## src/rtl/md_msg_decoder.sv

```systemverilog
// Market-data message decoder: parses fixed 18-byte 'A' frames into symbol/price/quantity/side
// updates, drops malformed frames with a single error strobe, and keeps saturating counters.
module md_msg_decoder #(
   parameter logic [7:0] MSG_TYPE  = 8'h41,
   parameter logic [7:0] BUY_CODE  = 8'h42,
   parameter logic [7:0] SELL_CODE = 8'h53
) (
   input  logic        clk,
   input  logic        rstn,
   input  logic [7:0]  in_data,
   input  logic        in_valid,
   input  logic        in_last,
   output logic        in_ready,
   output logic [63:0] symbol,
   output logic [31:0] price,
   output logic [31:0] quantity,
   output logic [7:0]  side,
   output logic        update_valid,
   output logic        frame_err,
   output logic [31:0] msg_count,
   output logic [31:0] err_count
);

   typedef enum logic [1:0] {StIdle, StBody, StEmit, StDrop} state_e;

   localparam logic [4:0] SideIdx = 5'd17;

   state_e       state_q;
   logic [4:0]   idx_q;
   // Body bytes 1..16 shift in MSB-first: [127:64] symbol, [63:32] price, [31:0] quantity.
   logic [127:0] body_q;

   logic accept;
   logic is_buy;
   logic is_sell;

   always_comb begin
      accept  = in_valid && in_ready;
      is_buy  = (in_data == BUY_CODE);
      is_sell = (in_data == SELL_CODE);
   end

   function automatic logic [31:0] sat_inc(input logic [31:0] v);
      return (v == 32'hFFFF_FFFF) ? v : v + 32'd1;
   endfunction

   always_ff @(posedge clk or negedge rstn) begin
      if (!rstn) begin
         state_q      <= StIdle;
         idx_q        <= 5'd0;
         body_q       <= '0;
         in_ready     <= 1'b0;
         symbol       <= '0;
         price        <= '0;
         quantity     <= '0;
         side         <= '0;
         update_valid <= 1'b0;
         frame_err    <= 1'b0;
         msg_count    <= '0;
         err_count    <= '0;
      end else begin
         update_valid <= 1'b0;
         frame_err    <= 1'b0;
         in_ready     <= 1'b1;
         unique case (state_q)
            StIdle: begin
               if (accept) begin
                  if (in_data == MSG_TYPE && !in_last) begin
                     state_q <= StBody;
                     idx_q   <= 5'd1;
                  end else begin
                     frame_err <= 1'b1;
                     err_count <= sat_inc(err_count);
                     state_q   <= in_last ? StIdle : StDrop;
                     idx_q     <= 5'd0;
                  end
               end
            end
            StBody: begin
               if (accept) begin
                  if (idx_q != SideIdx) begin
                     if (in_last) begin
                        frame_err <= 1'b1;
                        err_count <= sat_inc(err_count);
                        state_q   <= StIdle;
                        idx_q     <= 5'd0;
                        body_q    <= '0;
                     end else begin
                        body_q <= {body_q[119:0], in_data};
                        idx_q  <= idx_q + 5'd1;
                     end
                  end else if ((is_buy || is_sell) && in_last) begin
                     // Outputs load on entry so they appear together with update_valid.
                     state_q      <= StEmit;
                     idx_q        <= 5'd0;
                     in_ready     <= 1'b0;
                     symbol       <= body_q[127:64];
                     price        <= body_q[63:32];
                     quantity     <= body_q[31:0];
                     side         <= is_buy ? 8'd0 : 8'd1;
                     update_valid <= 1'b1;
                     msg_count    <= sat_inc(msg_count);
                  end else begin
                     frame_err <= 1'b1;
                     err_count <= sat_inc(err_count);
                     state_q   <= in_last ? StIdle : StDrop;
                     idx_q     <= 5'd0;
                  end
               end
            end
            StEmit: begin
               state_q <= StIdle;
            end
            StDrop: begin
               if (accept && in_last) begin
                  state_q <= StIdle;
               end
            end
            default: begin
               state_q <= StIdle;
            end
         endcase
      end
   end

`ifndef SYNTHESIS
   a_err_upd_excl : assert property (@(posedge clk) disable iff (!rstn)
      !(frame_err && update_valid));
   a_emit_not_ready : assert property (@(posedge clk) disable iff (!rstn)
      update_valid |-> !in_ready);
`endif

endmodule

```

## config.mk

```make
export PLATFORM = ihp-sg13g2
export DESIGN_NAME = md_msg_decoder
export DESIGN_NICKNAME = d
export VERILOG_FILES = /design/src/rtl/md_msg_decoder.sv
export SDC_FILE = /design/constraint.sdc
export NUM_CORES = 1
export LEC_CHECK = 0
export ABC_CLOCK_PERIOD_IN_PS = 2100
export BUFFER_PORTS_ARGS = -buffer_cell sg13g2_buf_1
export CAP_MARGIN = 0
export CORE_MARGIN = 24
export CORE_UTILIZATION = 30
export DETAILED_ROUTE_END_ITERATION = 10
export PLACE_DENSITY = 0.5
export SLEW_MARGIN = 20
export SYNTH_ARGS = -nofsm -noshare
export SYNTH_HDL_FRONTEND = slang
export SYNTH_SLANG_ARGS = --single-unit
```

## constraint.sdc

```tcl
create_clock -name clk -period 2.1 [get_ports clk]
set_clock_uncertainty 0.15 [all_clocks]
set_input_delay 0.105 -clock clk [delete_from_list [all_inputs] [get_ports clk]]
set_output_delay 0.105 -clock clk [all_outputs]
set_load 0.005 [all_outputs]
```

After elaboration in Yosys (flattened, before gate mapping)

Cells that the tools add are included.

Word-level logic and storage cells: 85
Output and inout port bits: 203
Bits in registers: 338

Mux-type cells: 39
$add $sub $neg: 3
Reduce and logical (&&, ||, !) cells: 14
Bitwise operators: 2
Equal/unequal tests: 15

Operator list:

| operator                                                              | number |
|---|---|
| 32-bit two-way mux                                                    | 7 |
| 128-bit two-way mux                                                   | 1 |
| 32-bit by 1-bit adder with 32-bit output, second input constant       | 2 |
| 32-bit equality test, second input constant                           | 2 |
| 32-bit one-hot mux with 2 select lines                                | 1 |
| 8-bit by 7-bit equality test with 1-bit output, second input constant | 3 |
| 5-bit two-way mux                                                     | 4 |
| 2-bit two-way mux                                                     | 8 |
| 1-bit two-way mux                                                     | 15 |
| 5-bit one-hot mux with 2 select lines                                 | 1 |
| 2-bit != test, second input constant                                  | 4 |
| 2-bit one-hot mux with 4 select lines                                 | 1 |
| 4-bit AND reduction                                                   | 2 |
| 3-bit != test, second input constant                                  | 2 |
| 3-bit AND reduction                                                   | 2 |
| 6-bit AND reduction                                                   | 1 |
| 5-bit by 1-bit adder with 5-bit output, second input constant         | 1 |
| 5-bit != test, second input constant                                  | 1 |
| 5-bit AND reduction                                                   | 1 |
| 2-bit equality test, second input constant                            | 2 |
| 1-bit logical AND                                                     | 4 |
| 2-bit by 1-bit equality test with 1-bit output, second input constant | 1 |
| 2-bit logical NOT                                                     | 1 |
| 1-bit NOT                                                             | 2 |
| 4 further kinds                                                       | 4 |

Depth between registers and ports, before layout

Gate-level depths: netlist (run 1).

Depth after elaboration: 7
Mapped depth: 10

Worst setup path before layout (run 1)

No wires, ideal clock.

Path kind: reg-to-reg
From: register err_count[2]
To: register err_count[14]
Setup slack: 0.579 ns
Buffers on the path: 3
Arrival time: 1.248 ns
Stages on the path, launching flop included: 10
Data required time: 1.827 ns
Period minus slack after synthesis: 1.521 ns
Path through: dfrbpq_1 > and4_1 > buf_1 > nand4_1 > buf_2 > a21oi_1 > and4_1 > buf_1 > nand4_1 > xnor2_1

Word-level cells in the longest chain between the ends: 6
Elaborated cells between the ends (all ways): 10
Classes of those cells: add/sub (1); eq/ne (1); mux (8)

RTL lines:

| item                                                                             | line   | source |
|---|---|---|
| start: declaration                                                               | 21     | `output logic [31:0] err_count` |
| start signal: assignment                                                         | 73     | `err_count <= sat_inc(err_count);` |
| start signal: assignment                                                         | 84     | `err_count <= sat_inc(err_count);` |
| start signal: assignment                                                         | 105    | `err_count <= sat_inc(err_count);` |
| 32-bit by 1-bit adder with 32-bit output or 32-bit equality test (tied branches) | 44     | `return (v == 32'hFFFF_FFFF) ? v : v + 32'd1;` |
| 32-bit two-way mux *                                                             | 44     |  |
| 32-bit two-way mux (on tied branches)                                            | 92, 82 |  |
| 32-bit two-way mux                                                               | 81     | `if (idx_q != SideIdx) begin` |
| 32-bit two-way mux                                                               | 80     | `if (accept) begin` |
| 32-bit one-hot mux with 2 select lines *                                         | 65     | `unique case (state_q)` |

Mark *: on every way between the ends. The rest lies on a longest branch, timed or not. The select of a mux whose other input is x is not followed.
A chain may end at the register's enable or synchronous reset.

Final worst setup path (run 1)

From: input port in_data[7]
To: register msg_count[3]

Word-level cells in the longest chain between the ends: 4
Elaborated cells between the ends (all ways): 5
Classes of those cells: eq/ne (2); reduce/logical (3)

RTL lines:

| item                                                              | line   | source |
|---|---|---|
| start: declaration                                                | 10     | `input logic [7:0] in_data,` |
| 8-bit by 7-bit equality test with 1-bit output (on tied branches) | 39, 40 |  |
| 1-bit logical OR *                                                | 92     | `end else if ((is_buy \|\| is_sell) && in_last) begin` |
| 1-bit logical AND *                                               | 92     |  |
| 5-bit AND reduction (no source line) *                            | n/a    |  |
| end signal: assignment                                            | 102    | `msg_count <= sat_inc(msg_count);` |
| end: declaration                                                  | 20     | `output logic [31:0] msg_count,` |

Mark *: on every way between the ends. The rest lies on a longest branch, timed or not.

==> metrics.md, run 1 <==
| Metric | Value |
|---|---|
| Most Crowded Layer GR | Metal2 |
| Die height | between 300 and 400 um |
| Diode count | 0 |
| Total wire length | 49900 um |
| Final hold violation count | 0 |
| Via count | 9379 |
| H-tree levels | 3 |
| Mapped Area | approximately 25000 um^2 |
| Clk buf depth | 3 |
| Core footprint | 83300 um^2 |
| Initial Util | ~30% |
| WL Metal3 | 22800 um |
| Max Slew Vio Count | 0 |
| Max-capacitance violation count | 0 |
| Worst Hold Class | flip-flop to flip-flop |
| FMAX | between 500 and 600 MHz |
| Unrepaired setup endpoints after global routing | false |
| R2R cell count | 10 |
| Status | finished clean |
| Metal3 Resource Use GR | under 10% |
| DR iter-0 viols | 366 |
| CTS tree | built |
| Worst slew margin | between 80% and 90% |
| Largest net degree at the start of global routing | 9 |
| I/O Buffers | between 200 and 250 |
| Pins over their fanout limit | 0 |
| Drt via density | a little under 6 |
| Tap cell count | 0 |
| Commonest cells after routing, fill and taps aside | buf_1 (361), dfrbpq_1 (331), nand2_1 (285) |
| Routed wire per std cell | approximately 32 um |
| CP Capture Point | msg_count[3] |
| IO Count | around 220 |
| DR DRC count | 0 |
| Reg2reg start | idx_q[0] |
| Period utilization | 86.8% |
| Tmin final | about 1.8 ns |
| Metal2 GRT Util | 13.8% |
| Clock Tree Root | buf_16 |
| Postcts setup bufs | 0 |
| GR Util Metal4 | 0% |
| R2r setup slk | roughly 0.28 ns |
| Hold_sp | body_q[120] |
| Synthesized instance count | roughly 1200 |
| Worst VDD drop | 8.42 mV |
| First-pass DRT Iterations | 4 |
| Worst Path Required | approximately 2.1 ns |
| Worst-path fanout max | 7 |
| DPL Wire Length | about 39000 um |
| Sequential share of the synthesized area | roughly 64% |
| Setup CP Type | input pin to flip-flop |
| Synthesis warning total | 1 |
| Post-route ant nets | 0 |
| First-pass GRT wire length | approximately 75000 um |
| Die X | between 300 and 400 um |
| Initial antenna violation count | 0 |
| Die footprint | about 110000 um^2 |
| Area Overhead vs Synth | 19.8% |
| Fill count | between 5000 and 6000 |
| Sink Count | 331 |
| Row count | 76 |
| Total global routing overflow | 0 |
| Commonest non-fill, non-tap cell in the layout | buf_1 |
| Number of global-route vias before repair | 10100 |
| Syn_area_per_cell | 21.0 um^2 |
| Final Setup Violations | 0 |
| Setup TNS | 0 ns |
| Power Density | between 500 and 600 nW/um^2 |
| Fraction of layout instances using a drive strength above 1 | under 10% |
| Crit end category | flip-flop |
| Routability cong. | between 0.5 and 0.6 |
| FF-to-FF End | body_q[35] |
| Fin nets | roughly 1600 |
| Distinct cell type count after synthesis | 34 |
| Final hold slack | 0.135 ns |
| Leakage | approximately 3500 nW |
| Crit path arrival time | 1.83 ns |
| FF+latch count, synth | 331 |
| Worst Tran Pin Value | 0.387 ns |
| Crit path launch | in_data[7] |
| Skew-Pair Late Insertion Delay | around 0.28 ns |
| Clock buffer count from CTS | 51 |
| Worst-path clk slew | around 0.02 ns |
| Startpoint Class | input pin |
| Metal2 WL | approximately 27000 um |
| Metal4 Wirelength | between 200 and 250 um |
| Gr usage total | between 5 and 6% |
-- repair_timing --
item,in CTS,in global routing
hold endpoints to repair,12,0
hold buffers,11,0
endpoints found under the setup margin,0,13
gates resized for setup,0,1
-- power by group --
| part | internal [mW] | switching [mW] | total [mW] |
|---|---|---|---|
| combinational | 0.164 | 0.310 | 0.474 |
| sequential | 8.74 | 0.0964 | 8.83 |
| clock | 4.01 | 1.94 | 5.95 |
| total | 12.9 | 2.34 | 15.3 |
-- per-layer routing --
metal / part of all wire, % / vias to the layer above
Metal5: 0 / -
Metal4: 0.42 / 0
Metal3: 46 / 40
Metal2: 54 / 4254
Metal1: - / 5085
-- sequential cells by signal (all words and copies together), names as in the netlist --
name,flops
update_valid,1
frame_err,1
price,32
state_q,2
in_ready,1
idx_q,5
quantity,32
side,1
symbol,64
msg_count,32
err_count,32
body_q,128
-- Yosys cell counts --
master	instances	area, um^2
or4_1	2	29.0
a21o_1	2	25.4
a21oi_1	11	99.8
and3_1	5	63.5
nand2_2	1	10.9
a21oi_2	1	14.5
nand2b_1	6	54.4
tielo	1	7.26
a221oi_1	1	14.5
o21ai_1	137	1240
and2_1	13	118
nand2_1	285	2070
nor4_1	7	76.2
nor3_1	10	90.7
xor2_1	11	160
or2_1	2	18.1
buf_4	2	29.0
buf_1	54	392
nor2b_1	3	27.2
xnor2_1	46	668
inv_1	16	87.1
nand4_1	27	294
and4_1	9	131
buf_2	20	181
dfrbpq_1	331	16200
nor2_1	16	116
mux2_1	131	2380
buf_8	6	142
nand3b_1	1	12.7
nor3_2	4	65.3
inv_2	1	7.26
and4_2	1	16.3
nor4_2	4	87.1
nand3_1	32	290
-- metrics by stage --
stage / utilization, % / worst slack (ns) / total power, mW / instances / cell area, um^2
after floorplan: - / 0.579 / 9.12 / 1205 / 25300
after global placement: 32.9 / 0.333 / 9.37 / 1505 / 27400
after detailed placement: 32.9 / 0.115 / 9.38 / 1506 / 27400
after CTS: 36.3 / 0.0965 / 15.4 / 1575 / 30200
after global routing: 36.3 / 0.0546 / 15.7 / 1575 / 30200
final: 36.3 / 0.277 / 15.3 / 1575 / 30200
-- critical path: stages --
cell	delay (ns)
dlygate4sd3_1	0.37
buf_1	0.09
nand2b_1	0.11
nor4_2	0.23
nand4_1	0.38
a21oi_2	0.25
nand4_1	0.18
xnor2_1	0.11
-- worst min path at each step --
| stage | end | slack [ns] | cells after the start |
|---|---|---|---|
| 2_1_floorplan | body_q[0] | 0.05 | 0 |
| 4_1_cts | body_q[120] | 0.14 | 2 |
| 5_1_grt | body_q[125] | 0.15 | 2 |
| 6_report | body_q[120] | 0.13 | 2 |
| 3_5_place_dp | body_q[124] | 0.13 | 2 |
| 3_3_place_gp | body_q[120] | 0.13 | 2 |
-- logic make-up after synthesis --
family / count (synthesis) / synth area share (%)
other: 1 / 0.0288
DFF: 331 / 64.3
AOI/OAI and AO/OA: 152 / 5.54
muxes: 131 / 9.42
and+or+nand+nor: 428 / 14.1
buffers and inverters: 99 / 3.32
xor gates and xnor gates: 57 / 3.28
-- cell type report --
| type | count | area, um^2 | share of cell area [%] |
|---|---|---|---|
| Multi-Input combinational cell | 768 | 8170 | 27.0 |
| Inverter | 17 | 94.3 | 0.312 |
| Tie cell | 7 | 50.8 | 0.168 |
| Timing Repair Buffer | 394 | 3060 | 10.1 |
| Clock buffer | 58 | 2630 | 8.71 |
| Sequential cell | 331 | 16200 | 53.7 |
No activity file was read; power rests on OpenSTA's default activity.
==> inputs of run 2 (changes only) <==
CORE_ASPECT_RATIO = 1.1   (was unset)
PLACE_DENSITY = 0.48   (was 0.5)
==> metrics.md, run 2 (synthesis gave the netlist of run 1 again) <==
| Metric | Value |
|---|---|
| Status | finished clean |
| Placed Cells incl. Taps | about 1500 |
| Skew-Pair Late Insertion Delay | about 0.28 ns |
| DR DRC count | 0 |
| Pins over their fanout limit | 0 |
| Unrepaired setup endpoints after global routing | false |
| First-pass GRT wire length | just under 80000 um |
| Clock buffer count from CTS | 51 |
| Cells along the critical path | and4_1, nand4_1, nor3_2, nand2_1, buf_1, nand4_1, xnor2_1 |
| Max Slew Vio Count | 0 |
| Final hold slack | 0.0852 ns |
| Largest regs | body_q x128, symbol x64 |
| Number of global-route vias before repair | 10300 |
| Tap cell count | 0 |
| Postcts setup bufs | 0 |
| Max reg flops | around 130 |
| Via count | roughly 9400 |
| Tmin final | 1.82 ns |
| Period utilization | 86.5% |
| Die height | 352 um |
| Worst Hold Class | input pin to async pin |
| Crit end category | flip-flop |
| FF/Latch Area | between 15000 and 20000 um^2 |
| Sink Count | 331 |
| Diode count | 0 |
| Worst Path Required | 2.10 ns |
| Core footprint | approximately 83000 um^2 |
| Power Density | between 500 and 600 nW/um^2 |
| Post-route ant nets | 0 |
| First-pass DRT Iterations | 4 |
| Total wire length | 50600 um |
| Commonest cells after routing, fill and taps aside | buf_1 (351), dfrbpq_1 (331), nand2_1 (285) |
| Startpoint Class | flip-flop |
| Clock Tree Root | buf_16 |
| Worst-path fanout max | 7 |
| Final Setup Violations | 0 |
| Max-capacitance violation count | 0 |
| Routability cong. | around 0.55 |
| Final Util | a little over a third |
| Die X | about 320 um |
| Total global routing overflow | 0 |
| CTS tree | built |
| DR iter-0 viols | slightly above 400 |
| Setup CP Type | flip-flop to flip-flop |
| Largest net degree at the start of global routing | 9 |
| FMAX | approximately 550 MHz |
| Commonest non-fill, non-tap cell in the layout | buf_1 |
| I/O Buffers | roughly 210 |
| IO Count | roughly 220 |
| Combined area of the multi-input logic cells | between 8000 and 9000 um^2 |
| Routed wire per std cell | roughly 32 um |
| Critical-path top delay cell | nand4_1 |
| Top reg by flops | body_q |
| Crit path arrival time | between 1.5 and 2 ns |
| Most frequent CP cell | nand4_1 |
| Crit path launch | err_count[2] |
| DPL Wire Length | roughly 39000 um |
| Leakage | about 3500 nW |
| Worst VDD drop | between 7 and 8 mV |
| H-tree levels | 3 |
| Clk buf depth | 3 |
| Initial antenna violation count | 0 |
| Row count | between 70 and 80 |
| Gr usage total | under 10% |
| Worst slew margin | a little over four fifths |
| Setup TNS | 0 ns |
| Initial Util | between 30% and 40% |
| Fraction of layout instances using a drive strength above 1 | 6.05% |
| Post-cts repair resize count | 0 |
| Non-Filler Instances | 1569 |
| Fill count | 5103 |
| Final hold violation count | 0 |
| Die footprint | approximately 110000 um^2 |
| Area Overhead vs Synth | 19.6% |
| Worst Tran Pin Value | slightly below 0.4 ns |
| Reg2reg start | err_count[2] |
| Fin nets | about 1600 |
| Worst-path clk slew | 0.02 ns |
| Drt via density | about 6 |
| Max incr delay on CP | approximately 0.31 ns |
[run 2: changes by cell type in the layout (fill, tap and decap cells not counted)]
cell | before | now
buf_16 | 58 | 57
buf_1 | 361 | 351
buf_2 | 16 | 17
buf_8 | 3 | 5
inv_4 | 0 | 1
inv_1 | 16 | 17
[run 2: stage by stage]
step                      area [um^2]  total power [mW]  setup WS, ns
after floorplan                 25300              9.12         0.579
after global placement          27400              9.38         0.324
after detailed placement        27400              9.38         0.285
after CTS                       30200              15.3         0.263
after global routing            30200              15.6         0.124
final                           30200              15.2         0.284
[run 2: cell type report]
class | instances | share of cell area (%)
repair buffers | 387 | 10.1
multi-input cells | 768 | 27.1
clock inverters | 2 | 0.0541
flip-flops and latches | 331 | 53.7
clock buffers | 57 | 8.57
tie cells | 7 | 0.168
inverters | 17 | 0.313
[run 2: worst paths after layout]
path / to / slack [ns] / cells past startpoint
min in group clk: body_q[122] / 0.14 / 2
max: err_count[10] / 0.28 / 7
max reg2reg: err_count[10] / 0.28 / 7
max in group asynchronous: quantity[7] / 0.97 / 5
min reg2reg: body_q[122] / 0.14 / 2
min: price[9] / 0.09 / 1
[run 2: layer usage]
| layer | track usage (%) | wire (um) | share of wire (%) |
|---|---|---|---|
| Metal2 | 12.2 | 23400 | 46 |
| Metal3 | 11.0 | 27000 | 53 |
| Metal4 | 0 | 192 | 0.38 |
| Metal5 | 0 | 0 | 0 |
[run 2: worst max-delay path: cells and delay by family (launching register included)]
kind                      cells  cell delay [ns]
buffers and inverters         1             0.18
and+or+nand+nor               5             1.04
DFF                           1             0.21
xor gates and xnor gates      1             0.09
[run 2: repair_timing]
action | 4_1_cts | 5_1_grt
setup endpoints to repair | 0 | 0
hold buffers | 11 | 0
hold endpoints to repair | 12 | 0
[run 2: where the power goes]
group	internal [mW]	switching [mW]
Sequential	8.74	0.0999
Clock	3.95	1.95
Combinational	0.168	0.310
